**config.mk**
```make
export PLATFORM = ihp-sg13g2
export DESIGN_NAME = reduce_gate_pipe
export DESIGN_NICKNAME = d
export VERILOG_FILES = /design/src/rtl/reduce_gate_pipe.sv
export SDC_FILE = /design/constraint.sdc
export NUM_CORES = 1
export LEC_CHECK = 0
export CAP_MARGIN = 25
export CELL_PAD_IN_SITES_DETAIL_PLACEMENT = 2
export CELL_PAD_IN_SITES_GLOBAL_PLACEMENT = 2
export CORE_AREA = 20 20 83 86
export DETAILED_ROUTE_END_ITERATION = 10
export DIE_AREA = 0 0 103 106
export DONT_BUFFER_PORTS = 1
export GPL_TIMING_DRIVEN = 0
export PLACE_DENSITY = 0.65
export SLEW_MARGIN = 0
export SYNTH_ARGS = -nofsm -noshare
export SYNTH_HDL_FRONTEND = slang
export SYNTH_SLANG_ARGS = --single-unit
```
**constraint.sdc**
```tcl
create_clock -name clk -period 2.75 [get_ports clk]
set_input_delay 0.4125 -clock clk [delete_from_list [all_inputs] [get_ports clk]]
set_output_delay 0.4125 -clock clk [all_outputs]
set_load 0.1 [all_outputs]
```
**src/rtl/reduce_gate_pipe.sv**
```systemverilog
// N-bit selectable reduction (AND/OR/XOR/NAND) behind a one-entry valid/ready register.
// Optional z_rise output when REDUCE_EDGE_DET_EN is defined.
module reduce_gate_pipe #(
   parameter int N_IN  = 3,
   parameter int CNT_W = 8
) (
   input  logic             clk,
   input  logic             rst_n,
   input  logic             in_valid,
   output logic             in_ready,
   input  logic [N_IN-1:0]  in_data,
   input  logic [1:0]       mode,
   output logic             out_valid,
   input  logic             out_ready,
   output logic             out_z,
   input  logic             clr_count,
   output logic [CNT_W-1:0] hi_count
`ifdef REDUCE_EDGE_DET_EN
   ,
   output logic             z_rise
`endif
);

   localparam logic [0:0] EMPTY = 1'b0;
   localparam logic [0:0] FULL  = 1'b1;
   localparam logic [CNT_W-1:0] CNT_MAX = {CNT_W{1'b1}};

   logic [0:0] state;
   logic       z_next;
   logic       accept;
   logic       consume;

   assign out_valid = (state == FULL);
   assign in_ready  = !out_valid || out_ready;
   assign accept    = in_valid && in_ready;
   assign consume   = out_valid && out_ready;

   always_comb begin
      z_next = 1'b0;
      unique case (mode)
         2'b00: z_next = &in_data;
         2'b01: z_next = |in_data;
         2'b10: z_next = ^in_data;
         2'b11: z_next = ~&in_data;
      endcase
   end

   always_ff @(posedge clk or negedge rst_n) begin
      if (!rst_n) begin
         state <= EMPTY;
         out_z <= 1'b0;
      end else if (accept) begin
         state <= FULL;
         out_z <= z_next;
      end else if (consume) begin
         state <= EMPTY;
      end
   end

   // Clear has priority over a same-edge increment.
   always_ff @(posedge clk or negedge rst_n) begin
      if (!rst_n) begin
         hi_count <= '0;
      end else if (clr_count) begin
         hi_count <= '0;
      end else if (consume && out_z && hi_count != CNT_MAX) begin
         hi_count <= hi_count + 1'b1;
      end
   end

`ifdef REDUCE_EDGE_DET_EN
   logic prev_z;

   // prev_z resets high so the first accepted 1 does not pulse.
   always_ff @(posedge clk or negedge rst_n) begin
      if (!rst_n) begin
         prev_z <= 1'b1;
         z_rise <= 1'b0;
      end else if (accept) begin
         prev_z <= z_next;
         z_rise <= z_next && !prev_z;
      end else begin
         z_rise <= 1'b0;
      end
   end
`endif

endmodule

```
* Word-level counts from Yosys, hierarchy flattened
Cells that the tools add are included.
** Operators by class
- Add/sub/neg operators :: 1
- Equality and inequality tests :: 4
- Mux-type cells :: 5
- Reduce and logical (&&, ||, !) cells :: 13
** Operator list (number)
- 8-bit two-way mux :: 2
- 8-bit by 1-bit adder with 8-bit output (second input constant) :: 1
- 8-bit != test (second input constant) :: 1
- 2-bit equality test (second input constant) :: 2
- 1-bit logical AND :: 4
- 1-bit one-hot mux with 4 select lines :: 1
- 2-bit nonzero test :: 2
- 3-bit AND reduction :: 1
- 3-bit OR reduction :: 1
- 3-bit parity :: 1
- 2-bit by 1-bit equality test with 1-bit output (second input constant) :: 1
- 1-bit logical NOT :: 2
- 2-bit logical NOT :: 1
- 1-bit two-way mux :: 2
- 1-bit logical OR :: 1
** Word-level totals
- Register bits :: 10
- Input bits :: 10
- Output and inout port bits :: 11

* Longest topological paths before layout
Gate-level depths: netlist of run 1.
- Word-level depth :: 5
- Depth in mapped cells :: 6

* Worst setup path before layout of run 1
No wires, ideal clock.
- Path type :: flip-flop to flip-flop
- Start point :: reg state, in the netlist out_valid
- End point :: reg out_z
- Arrival time :: 1.447 ns
- Slack :: 1.176 ns
- Cell stages (with the launch flop) :: 5
- Clock period less this slack :: 1.574 ns
- Cells stage by stage :: dfrbpq_1 -> nand2b_1 -> and2_1 -> nand2b_1 -> o21ai_1
** Between the ends
- Cells in the longest elaborated chain, start to end :: 3
** Ends and longest elaborated chain
- start: declaration :: line 28 : logic [0:0] state;
- start signal: assignment :: line 50 : state <= EMPTY;
- start signal: assignment :: line 53 : state <= FULL;
- start signal: assignment :: line 56 : state <= EMPTY;
- 1-bit logical NOT :: line 34 : assign in_ready = !out_valid || out_ready;
- 1-bit logical OR :: line 34
- net in_ready :: line 10 : output logic in_ready,
- 1-bit logical AND :: line 35 : assign accept = in_valid && in_ready;
- end signal: assignment :: line 54 : out_z <= z_next;
- end: declaration :: line 15 : output logic out_z,
The timed path passes the listed nets, and every way through them passes these cells.
A chain may end at the register's enable or synchronous reset.

* Worst setup path in the final report of run 1
- Start point :: reg state, in the netlist out_valid
- End point :: out in_ready
** Between the ends
- Cells in the longest elaborated chain, start to end :: 2
** Ends and longest elaborated chain (line)
- 1-bit logical NOT :: 34
- 1-bit logical OR :: 34
- end: declaration :: 10
No other way between the ends.

==> metrics.yaml, run 1 <==
status:
  outcome: "completed"
die:
  die_h_microns: 106
  die_w_microns: 103
  dieArea_sq_um: 10900
  io_pins: 21
  fp.coreArea_sq_um: 3770
  start_util_pct: 27.4
  tap_cells: 0
  row_count: 16
timing:
  layout_min_cycle_time_ps: 1760
  final-setup-viol-count: 0
  worst_pin_slew_ps: 647
  setup_tns_ps: 0
  drv_fanout: 0
  clock_skew_ps: 0.391
  finalMaxSlewViolations: 0
  rsz0062_at_grt: "no"
  hold_viol_final: 0
  clock.fmax_mhz: 567
  slew_headroom_pct: 74.2
  hold_slack_ps: 299
  layout_worst_path_cycle_share_pct: 64.1
layout:
  fin_util_pct: 28.1
  diodes: 0
  stdcell_area_sq_um: 1060
  fillers: 276
  fin_nets: 81
  final_cells: 69
  final-seq-area_sq_um: 490
  drive_above_1_share_pct: 8.70
  area_growth_syn_to_layout_pct: 2.64
  multi_input_area_sq_um: 483
drt:
  drtPass1Iterations: 3
  drt_iter0_drc: 10
  drt-metal2-wl_mm: 1.20
  metal3_length_mm: 1.04
  wl_metal4_microns: 0
  wl_mm: 2.24
  post-route-drc-count: 0
  wl_per_cell_microns: 32.4
  drtAntennaViolNets: 0
  top_layer: "Metal3"
  via_per_inst: 6.59
  vias: 455
setup_path:
  arrival_ps: 1350
  crit_family: "simple AND/OR/NAND/NOR gates"
  critPathMaxFanout: 4
  critPathKind: "flop to primary output"
  regToRegSetupSlack_ps: 1070
  cp_slowest_cell: "nand2b_1"
  critPathRequiredTime_ps: 2340
  startpoint_type: "flop"
  cpPeakStageDelay_ps: 690
  path_buf_inv: 0
  path_cells: "nand2b_1"
  worstSetupEndpointType: "primary output"
cts:
  cts_buffers: 3
  cts_tree: "done"
  ctsResizeCount: 0
  postCtsHoldBufs: 0
  clk_pin_slew_ps: 60
  clk_latency_ps: 160
  clk_path_buf_depth: 2
  clock_sinks: 10
  cts_setup_buffers: 0
  clockRootBuffer: "buf_2"
  ctsHtreeMaxLevel: 1
synthesis:
  synthTopCellsByCount: "a21oi_1, dfrbpq_1, o21ai_1, and2_1, nor3_1"
  synth.distinct_cells: 20
  synth_ff_type: "dfrbpq_1"
  synth_warnings: 1
  synth_top_area_share_pct: 47.5
  syn_avg_cell_area_sq_um: 15.6
  syn_inst: 66
  synth_area_leader_cell: "dfrbpq_1"
  seq_area_frac_synth_pct: 47.5
  synth.net_count: 76
  synth_area_sq_um: 1030
  synth.area.top_cells: "dfrbpq_1, a21oi_1, o21ai_1"
  synth_seq_cells: 10
grt:
  grtUsageTotal_pct: 3.05
  grt_pass1_wl_mm: 3.52
  gr-total-overflow: 0
  antenna_found_initial: 0
  grt_pass1_vias: 476
  grt_max_degree: 11
placed_design:
  hpwl_mm: 1.83
  place_area_sq_um: 1030
  dp_cells: 66
  routabilityCongestion: 0.519
  io_buffers: 0
power_and_ir_drop:
  power_density_nw_per_um2: 270
  ir_drop_v: 0.000790
  leakage_nw: 170
hold_path:
  hold_class: "input pin to flop"
run:
  drv_cap: 0
-- area by class of cell --
cell class / count / area share [%]
Clock buffer: 3 / 2.57
Buffer: 2 / 3.60
Multi-Input combinational cell: 50 / 45.5
Sequential cell: 10 / 46.2
Inverter: 4 / 2.05
-- per-layer routing --
layer / up-vias / track usage [%]
Metal2: 209 / 7.68
Metal3: 0 / 4.94
Metal1: 246 / -
Metal4: 0 / 0
Metal5: - / 0
-- logic make-up after synthesis --
group,after synthesis,share of synthesized area [%]
buffers and inverters,6,5.80
AND/OR/NAND/NOR,34,32.7
AO/OA/AOI/OAI,16,14.1
flip-flops,10,47.5
-- worst paths after layout --
check / start / to / cells past startpoint
worst max-delay path: out_valid / in_ready / 1
worst min-delay path: clr_count / hi_count[7] / 1
worst max register to register: out_valid / out_z / 4
worst min register to register: hi_count[5] / hi_count[5] / 2
max in group asynchronous: rst_n / hi_count[4] / 0
min in group asynchronous: rst_n / hi_count[2] / 0
-- layout by cell type (no fill, tap or decap) --
cell type	netlist	final
buf_8	1	1
dfrbpq_1	10	10
nand4_1	1	1
nand2b_1	3	3
nor3_1	5	5
buf_2	0	3
nor2_1	3	3
buf_4	1	1
nor4_1	1	1
nor2b_1	2	2
and3_1	3	3
and2_1	5	5
nand2_1	4	4
or3_1	1	1
nand3_1	1	1
a21oi_1	10	10
o21ai_1	6	6
or2_1	1	1
and4_1	3	3
nor3_2	1	1
inv_1	4	4
-- through the flow --
stage | power (mW) | setup WS [ps]
2_1_floorplan | 0.235 | 1180
3_5_place_dp | 0.238 | 1080
5_1_grt | 0.294 | 929
3_3_place_gp | 0.238 | 1110
6_report | 0.286 | 987
4_1_cts | 0.289 | 962
-- report_power, final --
part           switching, mW  internal (mW)
combinational        0.00787        0.00574
clock                 0.0298         0.0217
sequential            0.0205          0.200
total                 0.0582          0.228
-- state kept, by name, indices dropped and copies added (netlist names) --
name / cells
hi_count: 8
out_valid: 1
out_z: 1
Power figures use the tool's default switching activity.
==> run 2: changes to the inputs <==
--- a/config.mk
+++ b/config.mk
@@ -5,6 +5,7 @@
 export SDC_FILE = /design/constraint.sdc
 export NUM_CORES = 1
 export LEC_CHECK = 0
+export ABC_AREA = 1
 export CAP_MARGIN = 25
 export CELL_PAD_IN_SITES_DETAIL_PLACEMENT = 2
 export CELL_PAD_IN_SITES_GLOBAL_PLACEMENT = 2
@@ -13,7 +14,7 @@
 export DIE_AREA = 0 0 103 106
 export DONT_BUFFER_PORTS = 1
 export GPL_TIMING_DRIVEN = 0
-export PLACE_DENSITY = 0.65
+export PLACE_DENSITY = 0.71
 export SLEW_MARGIN = 0
 export SYNTH_ARGS = -nofsm -noshare
 export SYNTH_HDL_FRONTEND = slang
==> constraint.sdc (replaced) <==
create_clock -name clk -period 1.5 [get_ports clk]
set_input_delay 0.225 -clock clk [delete_from_list [all_inputs] [get_ports clk]]
set_output_delay 0.225 -clock clk [all_outputs]
set_load 0.1 [all_outputs]
==> run 2 against run 1 <==
  * Worst setup slack got worse by 870 ps
  * Utilization increased by 1.3 points
  * Final area is 4.6% higher
  * Global-route usage is 0.40 points higher
  * Worst hold slack got worse by 180 ps
  * Area after synthesis up 3.0%
  * First-iteration DRC count did not move
  * Sequential share of layout area shrank 1.4 points
  * Wire length grew 9.3%
  * Register-to-register slack worse by 950 ps
  * Clock power grew 86%
  * Critical path type is now flop to flop
==> metrics.yaml, run 2 <==
timing:
  hold_viol_final: 0  # unchanged
  hold_slack_ps: 121  # -178 ps
  clock_skew_ps: 5.30  # +4.91 ps
  layout_worst_path_cycle_share_pct: 92.0
  finalMaxSlewViolations: 0  # unchanged
  clock.fmax_mhz: 725
  final-setup-viol-count: 0  # unchanged
  layout_min_cycle_time_ps: 1380
  worst_pin_slew_ps: 495  # -152 ps
  rsz0062_at_grt: "no"
  drv_fanout: 0  # unchanged
  slew_headroom_pct: 80.3  # +6.1 points
synthesis:
  synth.most_common_cell: "nand2_1"
  synth_top_area_share_pct: 46.1  # -1.4 points
  synth_ff_type: "dfrbpq_1"
  synthTopCellsByCount: "nand2_1, inv_1, nor2_1, dfrbpq_1, nand3_1"
  synth.area.top_cells: "dfrbpq_1, nand2_1, nor2_1"
  syn_avg_cell_area_sq_um: 13.0  # -17%
  seq_area_frac_synth_pct: 46.1  # -1.4 points
  synth_warnings: 1  # unchanged
  synth.distinct_cells: 15  # -25%
  synth_seq_cells: 10  # unchanged
  synth.net_count: 92  # +21%
  synth_area_sq_um: 1060  # +3.0%
  synth_area_leader_cell: "dfrbpq_1"
  syn_inst: 82  # +24%
layout:
  top_register: "hi_count"
  drive_above_1_share_pct: 15.1  # +6.4 points
  mostFrequentLayoutCell: "nand2_1"
  area_growth_syn_to_layout_pct: 4.27
  fin_util_pct: 29.4  # +1.3 points
  diodes: 0  # unchanged
  largest_reg_flops: 8  # unchanged
  fin_nets: 98  # +21%
  mostFrequentLayoutCells: "nand2_1, inv_1, nor2_1"
hold_path:
  hold_class: "input pin to flop"
power_and_ir_drop:
  leakage_nw: 165  # -3.2%
  power_density_nw_per_um2: 520  # +93%
  ir_drop_v: 0.00308  # +290%
drt:
  drt-metal2-wl_mm: 1.36  # +13%
  post-route-drc-count: 0  # unchanged
  drt_iter0_drc: 10  # unchanged
  drtAntennaViolNets: 0  # unchanged
  wl_per_cell_microns: 28.4  # -12%
  via_per_inst: 6.12  # -7.2%
  vias: 526  # +16%
  wl_metal4_microns: 0  # unchanged
  wl_mm: 2.44  # +9.3%
  drtPass1Iterations: 3  # unchanged
  metal3_length_mm: 1.09  # +5.0%
setup_path:
  crit_family: "simple AND/OR/NAND/NOR gates"
  critPathMaxFanout: 3  # -1
  startpoint_type: "flop"
  cp_slowest_cell: "dfrbpq_1"
  critPathRequiredTime_ps: 1530  # -810 ps
  arrival_ps: 1410  # +60 ps
  path_cells: "nand2_2 > nand2_1 > nor2_1 > a22oi_1"
  worstSetupEndpointType: "flop"
  path_buf_inv: 0  # unchanged
  critPathKind: "flop to flop"
  cpPeakStageDelay_ps: 490  # -200 ps
  regToRegSetupSlack_ps: 120  # -950 ps
die:
  tap_cells: 0  # unchanged
  start_util_pct: 28.2  # +0.82 points
  die_w_microns: 103  # unchanged
  io_pins: 21  # unchanged
  die_h_microns: 106  # unchanged
  row_count: 16  # unchanged
  fp.coreArea_sq_um: 3770  # unchanged
  dieArea_sq_um: 10900  # unchanged
grt:
  grt_max_degree: 11  # unchanged
  grtUsageTotal_pct: 3.46  # +0.40 points
  gr-total-overflow: 0  # unchanged
  antenna_found_initial: 0  # unchanged
  grt_pass1_vias: 606  # +27%
  grt_pass1_wl_mm: 3.99  # +13%
cts:
  clk_pin_slew_ps: 60  # about the same
  clk_path_buf_depth: 2  # unchanged
  cts_setup_buffers: 0  # unchanged
  ctsHtreeMaxLevel: 1  # unchanged
  cts_buffers: 3  # unchanged
  ctsResizeCount: 3  # +3
  cts_tree: "done"
  clockRootBuffer: "buf_2"
  clk_latency_ps: 160  # about the same
  postCtsHoldBufs: 0  # unchanged
  clock_sinks: 10  # unchanged
placed_design:
  routabilityCongestion: 0.542  # +4.6%
  io_buffers: 0  # unchanged
  hpwl_mm: 2.01  # +9.5%
status:
  outcome: "completed"
run:
  drv_cap: 0  # unchanged
==> run 2: changes by cell type after synthesis, sizes merged, moves of 6 or more <==
cell and delta:
nand3 +7, nand2 +18, inv +9, nor2 +9, a21oi -6
==> run 2: final timing paths <==
check,from,end,depth (start not counted)
setup reg to reg,out_valid,out_z,4
max in group asynchronous,rst_n,out_z,0
setup / recovery,out_valid,out_z,4
hold reg to reg,hi_count[3],hi_count[3],2
hold / removal,clr_count,hi_count[7],1
min in group asynchronous,rst_n,hi_count[4],0
==> run 2: worst register-to-register path, stage by stage (launching register included) <==
cell      delay [ps]
dfrbpq_1         490
nand2_2          460
nand2_1          160
nor2_1            70
a22oi_1           70
==> run 2: cell type report <==
| cell class | instances | area, sq um |
|---|---|---|
| fillers | 284 | 2670 |
| multi-input cells | 59 | 504 |
| flip-flops and latches | 10 | 497 |
| inverters | 13 | 72.6 |
| clock buffers | 3 | 27.2 |
| repair buffers | 1 | 7.26 |
==> run 2: layer usage <==
layer / global-route usage [%] / vias up / share of wire (%)
Metal5: 0 / - / 0
Metal4: 0 / 0 / 0
Metal3: 5.53 / 0 / 45
Metal2: 8.78 / 244 / 55
Metal1: - / 282 / -
==> run 2: kinds of logic after synthesis <==
| family | Yosys count | share of synthesized area, % |
|---|---|---|
| compound gates | 6 | 5.29 |
| buf+inv | 13 | 6.83 |
| flops | 10 | 46.1 |
| simple gates | 53 | 41.8 |
==> run 2: through the flow <==
stage               setup slack [ps]  std cells  power, mW  area, sq um  TNS [ps]
global route                    8.63         86      0.598         1110         0
finish                           120         86      0.577         1110         0
global placement                22.1         82      0.483         1070         0
floorplan                        225         82      0.473         1070         0
detailed placement             -29.4         83      0.487         1070     -78.8
CTS                             15.0         86      0.584         1110         0
==> run 2: power by group <==
part / internal (mW) / total, mW / switching (mW)
combinational: 0.0130 / 0.0433 / 0.0303
clock: 0.0399 / 0.0962 / 0.0562
sequential: 0.377 / 0.437 / 0.0604
==> run 3: changes to the inputs <==
--- a/config.mk
+++ b/config.mk
@@ -14,6 +14,7 @@
 export DIE_AREA = 0 0 103 106
 export DONT_BUFFER_PORTS = 1
 export GPL_TIMING_DRIVEN = 0
+export MAX_ROUTING_LAYER = Metal4
 export PLACE_DENSITY = 0.71
 export SLEW_MARGIN = 0
 export SYNTH_ARGS = -nofsm -noshare
==> run 3 against run 2 <==
  * Sequential share of layout area unchanged
  * Power about the same
  * Worst setup slack about the same
  * Utilization unchanged
  * Critical endpoint unchanged
==> metrics.yaml, run 3 (synthesized netlist as in run 2, its figures left out) <==
status:
  outcome: "completed"
cts:
  clockRootBuffer: "buf_2"
  cts_tree: "done"
  cts_buffers: 3  # unchanged
  postCtsHoldBufs: 0  # unchanged
  clock_sinks: 10  # unchanged
  clk_pin_slew_ps: 60  # about the same
  clk_latency_ps: 160  # about the same
  clk_path_buf_depth: 2  # unchanged
  cts_setup_buffers: 0  # unchanged
  ctsHtreeMaxLevel: 1  # unchanged
layout:
  drive_above_1_share_pct: 15.1  # unchanged
  stdcell_area_sq_um: 1110  # unchanged
  largest_reg_flops: 8  # unchanged
  mostFrequentLayoutCells: "nand2_1, inv_1, nor2_1"
  top_register: "hi_count"
  fin_nets: 98  # unchanged
  final_cells: 86  # unchanged
  area_growth_syn_to_layout_pct: 4.27  # unchanged
  fin_util_pct: 29.4  # unchanged
  mostFrequentLayoutCell: "nand2_1"
  diodes: 0  # unchanged
  fillers: 284  # unchanged
run:
  drv_cap: 0  # unchanged
setup_path:
  startpoint_type: "flop"
  cpPeakStageDelay_ps: 490  # about the same
  path_buf_inv: 0  # unchanged
  critPathKind: "flop to flop"
  critPathMaxFanout: 3  # unchanged
  crit_family: "simple AND/OR/NAND/NOR gates"
  arrival_ps: 1410  # about the same
  critPathRequiredTime_ps: 1530  # about the same
  worstSetupEndpointType: "flop"
  path_cells: "nand2_2 > nand2_1 > nor2_1 > a22oi_1"
  cp_slowest_cell: "dfrbpq_1"
die:
  die_w_microns: 103  # unchanged
  die_h_microns: 106  # unchanged
  row_count: 16  # unchanged
  tap_cells: 0  # unchanged
  dieArea_sq_um: 10900  # unchanged
  start_util_pct: 28.2  # unchanged
  fp.coreArea_sq_um: 3770  # unchanged
  io_pins: 21  # unchanged
timing:
  drv_fanout: 0  # unchanged
  slew_headroom_pct: 80.3  # about the same
  layout_min_cycle_time_ps: 1380  # +0.103 ps
  clock.fmax_mhz: 725  # about the same
  rsz0062_at_grt: "no"
  worst_pin_slew_ps: 495  # +0.111 ps
  final-setup-viol-count: 0  # unchanged
  clock_skew_ps: 4.93  # -0.366 ps
  hold_slack_ps: 120  # -0.379 ps
  hold_viol_final: 0  # unchanged
  finalMaxSlewViolations: 0  # unchanged
  layout_worst_path_cycle_share_pct: 92.0  # about the same
drt:
  via_per_inst: 6.07  # -0.76%
  drt-metal2-wl_mm: 1.38  # +1.8%
  top_layer: "Metal3"
  wl_per_cell_microns: 28.5  # +0.29%
  vias: 522  # -0.76%
  wl_metal4_microns: 0  # unchanged
  post-route-drc-count: 0  # unchanged
  drtPass1Iterations: 3  # unchanged
  metal3_length_mm: 1.07  # -1.6%
  drt_iter0_drc: 19  # +9
  wl_mm: 2.45  # +0.29%
  drtAntennaViolNets: 0  # unchanged
grt:
  grt_max_degree: 11  # unchanged
  grtUsageTotal_pct: 4.86  # +1.4 points
  grt_pass1_wl_mm: 4.00  # +0.20%
  grt_pass1_vias: 614  # +1.3%
  gr-total-overflow: 0  # unchanged
  antenna_found_initial: 0  # unchanged
power_and_ir_drop:
  leakage_nw: 165  # unchanged
  power_mw: 0.577  # about the same
  power_density_nw_per_um2: 520  # about the same
  ir_drop_v: 0.00308  # about the same
placed_design:
  hpwl_mm: 2.01  # unchanged
  io_buffers: 0  # unchanged
  dp_cells: 83  # unchanged
  routabilityCongestion: 0.674  # +24%
  place_area_sq_um: 1070  # unchanged
hold_path:
  hold_class: "input pin to flop"
-- run 3: cell counts in the layout (fill, tap and decap cells not counted) --
No cell type changed its count.
-- run 3: layout make-up --
class                      instances  area (sq um)  area share, %
inverter                          13          72.6           6.55
multi-input combinational         59           504           45.5
timing repair buffer               1          7.26          0.655
clock buffer                       3          27.2           2.45
sequential                        10           497           44.8
-- run 3: layer usage --
layer	track usage, %	vias up
Metal1	-	282
Metal2	8.78	240
Metal3	5.53	0
Metal4	0	0
Metal5	-	-
-- run 3: report_power, final --
group / switching (mW) / internal [mW]
Combinational: 0.0303 / 0.0130
Sequential: 0.0604 / 0.377
Clock: 0.0563 / 0.0399
Total: 0.147 / 0.430
-- run 3: repair_timing --
item,CTS,global route
cloned,0,0
endpoints found under the setup margin,6,7
resized for setup,3,1
-- run 3: per-stage QoR --
step	setup WS (ps)	TNS, ps
final	120	0
after global routing	8.62	0
after CTS	15.0	0
after detailed placement	-29.4	-78.8
after global placement	22.1	0
after floorplan	225	0
-- run 3: final timing paths --
check	from	to	slack (ps)	depth (start not counted)
worst max register to register	out_valid	out_z	120	4
max in group asynchronous	rst_n	out_z	1320	0
worst min register to register	hi_count[3]	hi_count[3]	500	2
min in group asynchronous	rst_n	hi_count[4]	160	0
worst max-delay path	out_valid	out_z	120	4
worst min-delay path	clr_count	hi_count[7]	120	1
